**src/rtl/seg7_mux_driver.sv**
```systemverilog
// rtl/seg7_mux_driver.sv - two-digit time-multiplexed 7-segment driver with inter-digit blanking
// Optional feature macro: SEG7_LEADING_ZERO_BLANK_EN (blank a zero tens digit)
module seg7_mux_driver #(
   parameter int DIGIT_TIME = 4,
   parameter int BLANK_TIME = 1
) (
   input  logic       clk_1khz,
   input  logic       rst_ni,
   input  logic [3:0] tens_i,
   input  logic [3:0] ones_i,
   output logic [6:0] seg_o,
   output logic [1:0] digit_en_o,
   output logic       frame_o
);

   localparam int MAX_TIME = (DIGIT_TIME > BLANK_TIME) ? DIGIT_TIME : BLANK_TIME;
   localparam int TW       = (MAX_TIME < 2) ? 1 : $clog2(MAX_TIME + 1);

   localparam logic [TW-1:0] DIGIT_LAST = TW'(DIGIT_TIME - 1);
   localparam logic [TW-1:0] BLANK_LAST = TW'((BLANK_TIME > 0) ? (BLANK_TIME - 1) : 0);
   localparam logic          SKIP_BLANK = (BLANK_TIME == 0);

   typedef enum logic [1:0] {
      TENS_ON    = 2'd0,
      TENS_BLANK = 2'd1,
      ONES_ON    = 2'd2,
      ONES_BLANK = 2'd3
   } state_t;

   state_t        state_q;
   state_t        state_d;
   logic [TW-1:0] timer_q;
   logic [TW-1:0] timer_d;
   logic [3:0]    tens_q;
   logic [3:0]    tens_d;
   logic [3:0]    ones_q;
   logic [3:0]    ones_d;
   logic          boot_q;
   logic          enter_tens;
   logic [6:0]    seg_d;
   logic [1:0]    en_d;
   logic          frame_d;

   function automatic logic [6:0] decode(input logic [3:0] code);
      logic [6:0] pattern;
      case (code)
         4'd0:    pattern = 7'h3F;
         4'd1:    pattern = 7'h06;
         4'd2:    pattern = 7'h5B;
         4'd3:    pattern = 7'h4F;
         4'd4:    pattern = 7'h66;
         4'd5:    pattern = 7'h6D;
         4'd6:    pattern = 7'h7D;
         4'd7:    pattern = 7'h07;
         4'd8:    pattern = 7'h7F;
         4'd9:    pattern = 7'h6F;
         4'd10:   pattern = 7'h00;
         4'd11:   pattern = 7'h73;
         default: pattern = 7'h40;
      endcase
      return pattern;
   endfunction

   function automatic logic [6:0] tens_pattern(input logic [3:0] code);
`ifdef SEG7_LEADING_ZERO_BLANK_EN
      return (code == 4'd0) ? 7'h00 : decode(code);
`else
      return decode(code);
`endif
   endfunction

   // boot_q lets the reset-state ONES_BLANK exit after one cycle whatever BLANK_TIME is.
   always_comb begin
      state_d = state_q;
      unique case (state_q)
         TENS_ON: begin
            if (timer_q == DIGIT_LAST) state_d = SKIP_BLANK ? ONES_ON : TENS_BLANK;
         end
         TENS_BLANK: begin
            if (timer_q == BLANK_LAST) state_d = ONES_ON;
         end
         ONES_ON: begin
            if (timer_q == DIGIT_LAST) state_d = SKIP_BLANK ? TENS_ON : ONES_BLANK;
         end
         ONES_BLANK: begin
            if (boot_q || SKIP_BLANK || (timer_q == BLANK_LAST)) state_d = TENS_ON;
         end
         default: state_d = ONES_BLANK;
      endcase

      enter_tens = (state_d == TENS_ON) && (state_q != TENS_ON);
      timer_d    = (state_d != state_q) ? '0 : timer_q + TW'(1);
      tens_d     = enter_tens ? tens_i : tens_q;
      ones_d     = enter_tens ? ones_i : ones_q;

      // Outputs are computed from the next state so they change on the same edge.
      seg_d   = 7'h00;
      en_d    = 2'b00;
      frame_d = enter_tens;
      case (state_d)
         TENS_ON: begin
            en_d  = 2'b10;
            seg_d = tens_pattern(tens_d);
         end
         ONES_ON: begin
            en_d  = 2'b01;
            seg_d = decode(ones_d);
         end
         default: begin
            en_d  = 2'b00;
            seg_d = 7'h00;
         end
      endcase
   end

   always_ff @(posedge clk_1khz) begin
      if (!rst_ni) begin
         state_q    <= ONES_BLANK;
         timer_q    <= '0;
         boot_q     <= 1'b1;
         tens_q     <= 4'd10;
         ones_q     <= 4'd10;
         seg_o      <= 7'h00;
         digit_en_o <= 2'b00;
         frame_o    <= 1'b0;
      end else begin
         state_q    <= state_d;
         timer_q    <= timer_d;
         boot_q     <= 1'b0;
         tens_q     <= tens_d;
         ones_q     <= ones_d;
         seg_o      <= seg_d;
         digit_en_o <= en_d;
         frame_o    <= frame_d;
      end
   end

endmodule

```
**config.mk**
```make
export PLATFORM = asap7
export DESIGN_NAME = seg7_mux_driver
export DESIGN_NICKNAME = d
export VERILOG_FILES = /design/src/rtl/seg7_mux_driver.sv
export SDC_FILE = /design/constraint.sdc
export NUM_CORES = 1
export LEC_CHECK = 0
export BUFFER_PORTS_ARGS = -buffer_cell BUFx2_ASAP7_75t_R
export CAP_MARGIN = 5
export CORE_MARGIN = 1.2
export CORE_UTILIZATION = 35
export CORNER = BC
export CTS_BUF_LIST = BUFx8_ASAP7_75t_R BUFx16f_ASAP7_75t_R
export CTS_CLUSTER_DIAMETER = 40
export DETAILED_ROUTE_END_ITERATION = 8
export MAX_ROUTING_LAYER = M5
export RECOVER_POWER = 50
export SYNTH_ARGS = -nofsm -noshare
export SYNTH_HDL_FRONTEND = slang
export SYNTH_SLANG_ARGS = --single-unit
```
**constraint.sdc**
```tcl
# times in ps, capacitances in fF
create_clock -name clk_1khz -period 230 [get_ports clk_1khz]
set_input_delay 23 -clock clk_1khz [delete_from_list [all_inputs] [get_ports clk_1khz]]
set_output_delay 23 -clock clk_1khz [all_outputs]
set_load 1 [all_outputs]
```
==> results.yml, run 1 <==
status:
  run_status: "finished, final reports clean"
layout:
  fillers: 298
  drive_above_1_share_pct: 40.78
  multi_input_comb_area_um2: 12.28
  fin_util_pct: 41.46
  final_cell_area_um2: 24.20
  nets: 190
  stdcell_count: 235
  areaGrowthSynthToFinish_pct: 13.39
  final-seq-area_um2: 6.998
  antenna_cells: 0
sta:
  period_share_pct: 93.65
  fin_crit_ps: 215.4
  max_freq_ghz: 4.643
  slew_viol_final: 0
  rsz0062_at_grt: "false"
  finalClockSkew_ps: 1.928
  worst_slew_pin_slew_ps: 64.22
  slew_headroom_pct: 79.93
  setup-tns-final_ps: 0
  setup_viol: 0
  hold_viol: 0
  setup_ws_ps: 14.60
routing:
  drt_iter0_drc: 26
  dr.pass1.iters: 2
  routed_via_density: 6.247
  drcViolationCount: 0
  vias: 1468
  drtAntennaViolNets: 0
  drt_wl_total_um: 367
  wl_per_cell_um: 1.562
clocking:
  root_buffer: "BUFx8"
  clockBufferDepth: 2
  cts_tree: "built"
  hold_buffers: 0
  cts_resized: 0
  clock-sinks: 24
  clk_latency_ps: 35
  cts_buffers: 3
  clk_pin_slew_ps: 13
  cts_setup_buffers: 0
  htree_num_levels: 1
synth:
  synth-warning-count: 1
  ys_async_sr_fraction_pct: 0
  mappedNetlistNets: 171
  avgSynthCellArea_um2: 0.1326
  post_synth_inst_count: 161
  ys_seq_elements: 24
  syn_area_um2: 21.35
  ys_seq_area_share_pct: 32.79
  synthFlopType: "DFFHQNx1"
  ys_types: 38
setup_path:
  arrival_ps: 249
  crit_start: "state_q[1]"
  crit_end: "seg_o[3]"
  required_ps: 263
  worstSetupEndpointType: "flip-flop"
  reg2regPathDepth: 7
  critPathKind: "flip-flop to flip-flop"
  cp_max_fo: 5
  startpoint_type: "flip-flop"
  r2r_slack_ps: 15
  regToRegEndpoint: "seg_o[3]"
  r2r-start: "state_q[1]"
die:
  die_y_um: 10.21
  die_x_um: 10.21
  die_area_um2: 104.2
  start_util_pct: 36.56
  ios: 20
  core_um2: 58.38
  rows: 28
global_route:
  grt_pass1_vias: 1344
  overflow: 0
  grt_util_all_layers_pct: 5.768
  grt_max_degree: 16
  grt_pass1_wl_um: 594
placed_design:
  placed_cell_area_um2: 23.55
  io_buffer_count: 19
  place_congestion: 0.5279
  hpwl_um: 289.5
  place_inst: 231
  dp_slack_ps: 13.15
flow_run:
  maxCapViolCount: 0
worst_hold_path:
  min_path_type: "input pin to flip-flop"
power_and_ir_drop:
  power_density_nw_per_um2: 24090
  p_leak_nw: 14.60
  ir_drop_mv: 4.256
## cells in the mapped netlist (3+ instances only)
library cell / number / share of area, %
AO22x1: 5 / 3.1
OA21x2: 7 / 3.3
OR2x2: 3 / 1.2
OA22x2: 9 / 6.1
AO21x1: 8 / 3.3
BUFx6f: 5 / 3.4
NOR2x1: 3 / 1.2
OAI22x1: 6 / 4.1
OR4x1: 3 / 1.4
OA211x2: 3 / 1.6
DFFHQNx1: 24 / 33
NAND2x1: 18 / 7.4
AND3x1: 5 / 2.0
INVx1: 15 / 3.1
AND4x1: 3 / 1.4
AND2x2: 11 / 4.5
OR3x1: 4 / 1.6
AOI21x1: 4 / 2.2
## worst min-delay path by stage
stage | startpoint | end | slack [ps] | depth (start not counted)
floorplan | rst_ni | timer_q[1] | 22 | 1
global placement | rst_ni | boot_q | 48 | 2
detailed placement | rst_ni | ones_q[1] | 48 | 2
CTS | rst_ni | ones_q[1] | 10 | 2
global route | rst_ni | ones_q[1] | 11 | 2
finish | rst_ni | boot_q | 11 | 2
## report_power, final
group / switching, W / internal, W / leakage (nW)
clock: 0.0000501 / 0.0000788 / 0.609
combinational: 0.000123 / 0.000119 / 10.3
sequential: 0.0000130 / 0.000199 / 3.72
## routing by layer
layer / GRT usage, % / routed length (µm)
M5: 1.696 / 14
M7: - / 0
M2: 9.989 / 149
M6: - / 0
M3: 8.604 / 175
M4: 1.274 / 28
## area by class of cell
cell class | count | share of cell area [%]
well taps | 56 | 6.747
repair buffers | 25 | 8.012
inverters | 15 | 2.711
clock buffers | 4 | 2.892
multi-input cells | 111 | 50.72
flip-flops and latches | 24 | 28.92
## state kept, by name, indices dropped and copies added (netlist names)
| signal | cells |
|---|---|
| boot_q | 1 |
| digit_en_o | 2 |
| frame_o | 1 |
| ones_q | 4 |
| seg_o | 7 |
| state_q | 2 |
| tens_q | 4 |
| timer_q | 3 |
## placed cells by master, fill, tap and decap left out, types with 6 or more instances in the layout
| cell | n |
|---|---|
| AND2x2 | 11 |
| BUFx2 | 21 |
| DFFHQNx1 | 24 |
| NAND2x1 | 18 |
| OA22x2 | 9 |
| INVx1 | 15 |
| AO21x1 | 8 |
| AO22x1 | 6 |
| OAI22x1 | 6 |
| OA21x2 | 7 |
## worst max-delay path: stages, from the launching register on
cell and delay [ps]:
DFFHQNx1 49, BUFx2 23, NOR2x1 15, OA22x2 25, OA221x2 32, AND2x2 20, OA211x2 28, AO32x1 22
## kinds of logic after synthesis
family          synth area share (%)
flops                          32.79
compound gates                 29.03
xor+xnor                       1.503
buf+inv                        9.631
simple gates                   25.82
fa+ha+maj                      1.230
## through the flow
step	hold slack [ps]	power [W]
floorplan	22.46	0.0004369
finish	11.48	0.0005831
CTS	10.26	0.0005871
global route	10.81	0.0006018
global placement	47.84	0.0004585
detailed placement	48.03	0.0004612
(Power assumes the default switching activity.)
==> run 2: changes to the inputs <==
Settings changed: ABC_AREA from default to 1.
==> run 2 against run 1 <==
  * Sequential cell count unchanged
  * Sequential power is 6% lower
  * Synthesized area grew 15%
  * Clock skew down 0.35 ps
  * Clock power decreased by 17%
  * Global-route usage grew 0.40 points
  * Hold slack worse by 2.9 ps
  * Total power fell by 0.28%
  * Clock-buffer cell count decreased by 1
  * Non-clock buffer count up 7
  * Critical path type unchanged
==> results.yml, run 2 <==
die:
  die_y_um: 10.79
  die_area_um2: 116.4
  die_x_um: 10.79
  rows: 30
  ios: 20
  start_util_pct: 36.58
  core_um2: 67.36
synth:
  ys_seq_area_share_pct: 28.40
  ys_types: 21
  ys_async_sr_fraction_pct: 0
  yosysTopAreaCell: "DFFHQNx1"
  syn_area_um2: 24.64
  synth_simple_gate_area_share_pct: 37.93
  synthFlopType: "DFFHQNx1"
  synth-compound-area-share_pct: 25.68
  synth_top_area_share_pct: 28.40
  synthTopCellsByArea: "DFFHQNx1 (28%), OAI21x1 (14%), NAND2x1 (13%), NAND3x1 (9.8%), AOI21x1 (8.5%)"
  avgSynthCellArea_um2: 0.1190
  synth_most_common_cell: "NAND2x1"
  post_synth_inst_count: 207
  synth-warning-count: 1
  mappedNetlistNets: 217
  synthAdderAreaFrac_pct: 0
  synth_comb_area_leader: "simple AND/OR/NAND/NOR gates"
  synthXorXnorAreaFrac_pct: 0
  synth_commonest_cells: "NAND2x1 (38), INVx1 (32), OAI21x1 (30), DFFHQNx1 (24), NOR2x1 (19)"
  ys_seq_elements: 24
sta:
  finalClockSkew_ps: 1.577
  setup_viol: 0
  slew_headroom_pct: 80.38
  slew_viol_final: 0
  fin_crit_ps: 216.1
  hold_viol: 0
  max_freq_ghz: 4.628
  setup-tns-final_ps: 0
  period_share_pct: 93.95
  hold_slack_ps: 8.618
  rsz0062_at_grt: "false"
  worst_slew_pin_slew_ps: 62.78
clocking:
  root_buffer: "BUFx8"
  clockBufferDepth: 2
  clk_latency_ps: 35
  clk_pin_slew_ps: 13
  clock-sinks: 24
  cts_tree: "built"
  cts_buffers: 3
  htree_num_levels: 1
  cts_setup_buffers: 0
layout:
  largest_reg_flops: 7
  areaGrowthSynthToFinish_pct: 19.17
  nets: 251
  final_common_cell: "NAND2x1"
  reg.largest.list: "seg_o x7, ones_q x4, tens_q x4"
  multi_input_comb_area_um2: 15.73
  fin_util_pct: 43.59
  top_register: "seg_o"
  fillers: 364
  antenna_cells: 0
  drive_above_1_share_pct: 24.69
  final-seq-area_um2: 6.998
  final_cell_mix: "NAND2x1 (37), INVx1 (31), OAI21x1 (30)"
power_and_ir_drop:
  p_comb_share_pct: 47.1
  p_sw_w: 0.0002348
  p_leak_nw: 17.15
  p_sw_share_pct: 40.38
  ir_drop_mv: 4.360
  internal_power_w: 0.0003467
  seqPwrFrac_pct: 34.4
  power_density_nw_per_um2: 19800
  p_clk_share_pct: 18.5
placed_design:
  io_buffer_count: 19
  place_congestion: 0.5820
  hpwl_um: 341.9
routing:
  drt_wl_total_um: 403
  wl_m3_um: 193
  wl_m2_um: 174
  vias: 1601
  dr.pass1.iters: 4
  m4_wirelength_um: 26
  drcViolationCount: 0
  routed_via_density: 5.355
  wl_per_cell_um: 1.348
  drtAntennaViolNets: 0
  drt_iter0_drc: 15
setup_path:
  cp_max_fo: 14
  critPathKind: "flip-flop to flip-flop"
  worstSetupEndpointType: "flip-flop"
  arrival_ps: 245
  startpoint_type: "flip-flop"
  required_ps: 259
global_route:
  grt_pass1_vias: 1574
  grt_util_all_layers_pct: 6.171
  grt_max_degree: 16
  grt_pass1_wl_um: 699
  overflow: 0
flow_run:
  maxCapViolCount: 0
worst_hold_path:
  min_path_type: "input pin to flip-flop"
status:
  run_status: "finished, final reports clean"
-- run 2: changes by cell type after synthesis, moves of 9 or more --
cell / change
NOR2x1: +16
NAND2x1: +20
OAI21x1: +29
OA22x2: -9
AOI21x1: +14
INVx1: +17
NAND3x1: +14
-- run 2: cell type report --
| class | count | area share (%) |
|---|---|---|
| multi-input combinational | 143 | 53.57 |
| clock buffer | 3 | 1.787 |
| tap | 60 | 5.958 |
| timing repair buffer | 32 | 8.937 |
| inverter | 37 | 5.909 |
| sequential | 24 | 23.83 |
-- run 2: worst paths after layout --
path	startpoint	endpoint	slack (ps)	depth (start not counted)
worst max-delay path	timer_q[1]	seg_o[5]	14	9
worst min register to register	ones_q[3]	ones_q[3]	55	3
worst max register to register	timer_q[1]	seg_o[5]	14	9
worst min-delay path	rst_ni	ones_q[3]	9	2
-- run 2: routing by layer --
layer / GRT usage (%) / part of all wire, % / up-vias
M1: - / - / 719
M2: 10.71 / 43 / 822
M3: 9.230 / 48 / 50
M4: 1.772 / 6.5 / 10
M5: 1.323 / 2.5 / 0
M6: - / 0 / 0
M7: - / 0 / -
-- run 2: kinds of logic (layout without fill, tap and decap cells) --
logic type,after synthesis,count (layout)
flops,24,24
simple gates,88,88
compound gates,55,55
buf+inv,40,72
-- run 2: critical path: stages (launching register included) --
cell and delay, ps:
DFFHQNx1 47, NAND2x2 15, OAI21x1 13, BUFx6f 25
NAND3x1 14, OAI21x1 28, AO21x2 32, NOR2x2 12
OAI21x1 9, NAND2x1 11
-- run 2: per-stage QoR --
stage                     worst slack, ps  power (W)  cells  instance area [µm²]
final                               13.92  0.0005815    299                29.36
after global routing               0.7053  0.0006061    299                29.36
after floorplan                   -0.8538  0.0004272    207                24.65
after CTS                           9.557  0.0005866    299                29.32
after global placement              10.12  0.0004802    296                28.80
after detailed placement            8.201  0.0004806    296                28.80
-- run 2: power groups by stage --
stage,combinational [W],clock (W),sequential [W]
CTS,0.000276,0.000110,0.000200
global route,0.000290,0.000115,0.000201
global placement,0.000275,0,0.000205
detailed placement,0.000275,0,0.000205
floorplan,0.000221,0,0.000206
finish,0.000274,0.000107,0.000200
-- run 2: timing repair --
action	4_1_cts	5_1_grt
resized for setup	0	1
setup endpoints to repair	0	1
hold buffers	0	0
hold endpoints to repair	0	0
==> run 3: changes to the inputs <==
Settings changed: CORE_MARGIN 1.2 to default.
==> run 3 against run 2 <==
  * Wire length fell by 1.7%
  * Clock skew rose by 0.73 ps
  * Non-clock buffer count rose by 3
  * Total power rose by 4.0%
  * Cell area rose by 1.2%
  * Die area fell by 7.3%
  * Clock power rose by 21%
  * Combinational power barely moved
  * Largest cell class unchanged
  * Largest power group unchanged
==> results.yml, run 3 (synthesized netlist as in run 2, its figures left out) <==
layout:
  stdcell_count: 303
  nets: 254
  reg.largest.list: "seg_o x7, ones_q x4, tens_q x4"
  final_common_cell: "NAND2x1"
  largest_reg_flops: 7
  antenna_cells: 0
  drive_above_1_share_pct: 25.51
  areaGrowthSynthToFinish_pct: 20.59
  fillers: 363
  final_cell_mix: "NAND2x1 (38), INVx1 (31), OAI21x1 (30)"
  top_register: "seg_o"
setup_path:
  required_ps: 255
  cp_max_fo: 7
  r2r-start: "timer_q[1]"
  worstSetupEndpointType: "flip-flop"
  cp_slowest_cell: "DFFHQNx1"
  arrival_ps: 247
  startpoint_type: "flip-flop"
  crit_chain: "NAND2x2 -> OAI21x1 -> NAND2x2 -> INVx4 -> OAI21x1 -> BUFx3 -> NAND2x1 -> NAND3x1 -> NAND2x1 -> AOI21x1"
  crit_start: "timer_q[1]"
  crit_path_max_incr_delay_ps: 47
  critPathKind: "flip-flop to flip-flop"
global_route:
  grt_pass1_vias: 1577
  grt_pass1_wl_um: 693
  overflow: 0
  grt_max_degree: 16
  grt_util_all_layers_pct: 6.318
clocking:
  root_buffer: "BUFx8"
  cts_tree: "built"
  clock-sinks: 24
  clockBufferDepth: 2
  clk_latency_ps: 36
  clk_pin_slew_ps: 15
  cts_buffers: 3
  htree_num_levels: 1
routing:
  routed_via_density: 5.360
  m4_wirelength_um: 20
  drcViolationCount: 0
  drt_iter0_drc: 16
  wl_m2_um: 178
  wl_m3_um: 190
  vias: 1624
  wl_per_cell_um: 1.307
  drtAntennaViolNets: 0
  drt_wl_total_um: 396
  dr.pass1.iters: 2
sta:
  hold_viol: 0
  worst_slew_pin_slew_ps: 55.47
  fin_crit_ps: 221.5
  finalClockSkew_ps: 2.309
  slew_viol_final: 0
  max_freq_ghz: 4.515
  setup_viol: 0
  hold_slack_ps: 7.231
  period_share_pct: 96.29
  slew_headroom_pct: 82.67
power_and_ir_drop:
  power_density_nw_per_um2: 20350
  p_leak_nw: 17.40
  ir_drop_mv: 4.832
die:
  ios: 20
  rows: 30
  die_x_um: 10.39
  core_um2: 67.36
  start_util_pct: 36.58
  die_y_um: 10.39
  die_area_um2: 108.0
status:
  run_status: "finished, final reports clean"
placed_design:
  io_buffer_count: 19
  hpwl_um: 338.5
  place_inst: 297
  place_congestion: 0.5780
flow_run:
  maxCapViolCount: 0
worst_hold_path:
  min-delay-start: "rst_ni"
  min_path_type: "input pin to flip-flop"
-- run 3: final timing paths --
| kind | to | slack, ps | cells past startpoint |
|---|---|---|---|
| max reg2reg | seg_o[6] | 9 | 10 |
| min reg2reg | ones_q[3] | 54 | 3 |
| max | seg_o[6] | 9 | 10 |
| min | ones_q[1] | 7 | 2 |
-- run 3: critical path: cells and delay by family (launching register included) --
family	cells	cell delay, ps
AO/OA/AOI/OAI	3	51
flip-flops	1	47
AND/OR/NAND/NOR	5	77
buffers and inverters	2	33
-- run 3: repair_timing --
| item | CTS | global route |
|---|---|---|
| gates resized for setup | 0 | 1 |
| hold buffers | 0 | 0 |
| endpoints found under the setup margin | 0 | 6 |
| setup buffers | 0 | 2 |
-- run 3: report_power, final --
group,internal [W],switching [W]
registers,0.000190,0.00000922
clock network,0.0000788,0.0000508
logic,0.0000981,0.000177
-- run 3: per-layer routing --
metal  vias up  share of wire (%)  global-route usage (%)
M3          52                 48                   9.545
M2         837                 45                   11.34
M5           0                1.8                   1.044
M6           0                  0                       -
M7           -                  0                       -
M1         726                  -                       -
M4           9                5.1                   1.562
-- run 3: area by class of cell --
| cell class | instances | area (µm²) | share of cell area [%] |
|---|---|---|---|
| inverters | 37 | 1.735 | 5.839 |
| well taps | 60 | 1.750 | 5.888 |
| clock buffers | 4 | 0.6998 | 2.355 |
| repair buffers | 35 | 2.858 | 9.617 |
| flip-flops and latches | 24 | 6.998 | 23.55 |
| multi-input cells | 143 | 15.67 | 52.75 |
-- run 3: per-stage QoR --
| stage | setup TNS (ps) | utilization [%] | power, W | worst slack (ps) | area [µm²] |
|---|---|---|---|---|---|
| final | 0 | 44.11 | 0.0006045 | 8.536 | 29.71 |
| after global routing | -0.1005 | 44.11 | 0.0006260 | -0.1005 | 29.71 |
| after CTS | 0 | 43.83 | 0.0006059 | 6.199 | 29.52 |
| after detailed placement | 0 | 42.79 | 0.0004787 | 3.039 | 28.82 |
| after global placement | 0 | 42.79 | 0.0004782 | 6.209 | 28.82 |
| after floorplan | -2.308 | - | 0.0004272 | -0.8538 | 24.65 |
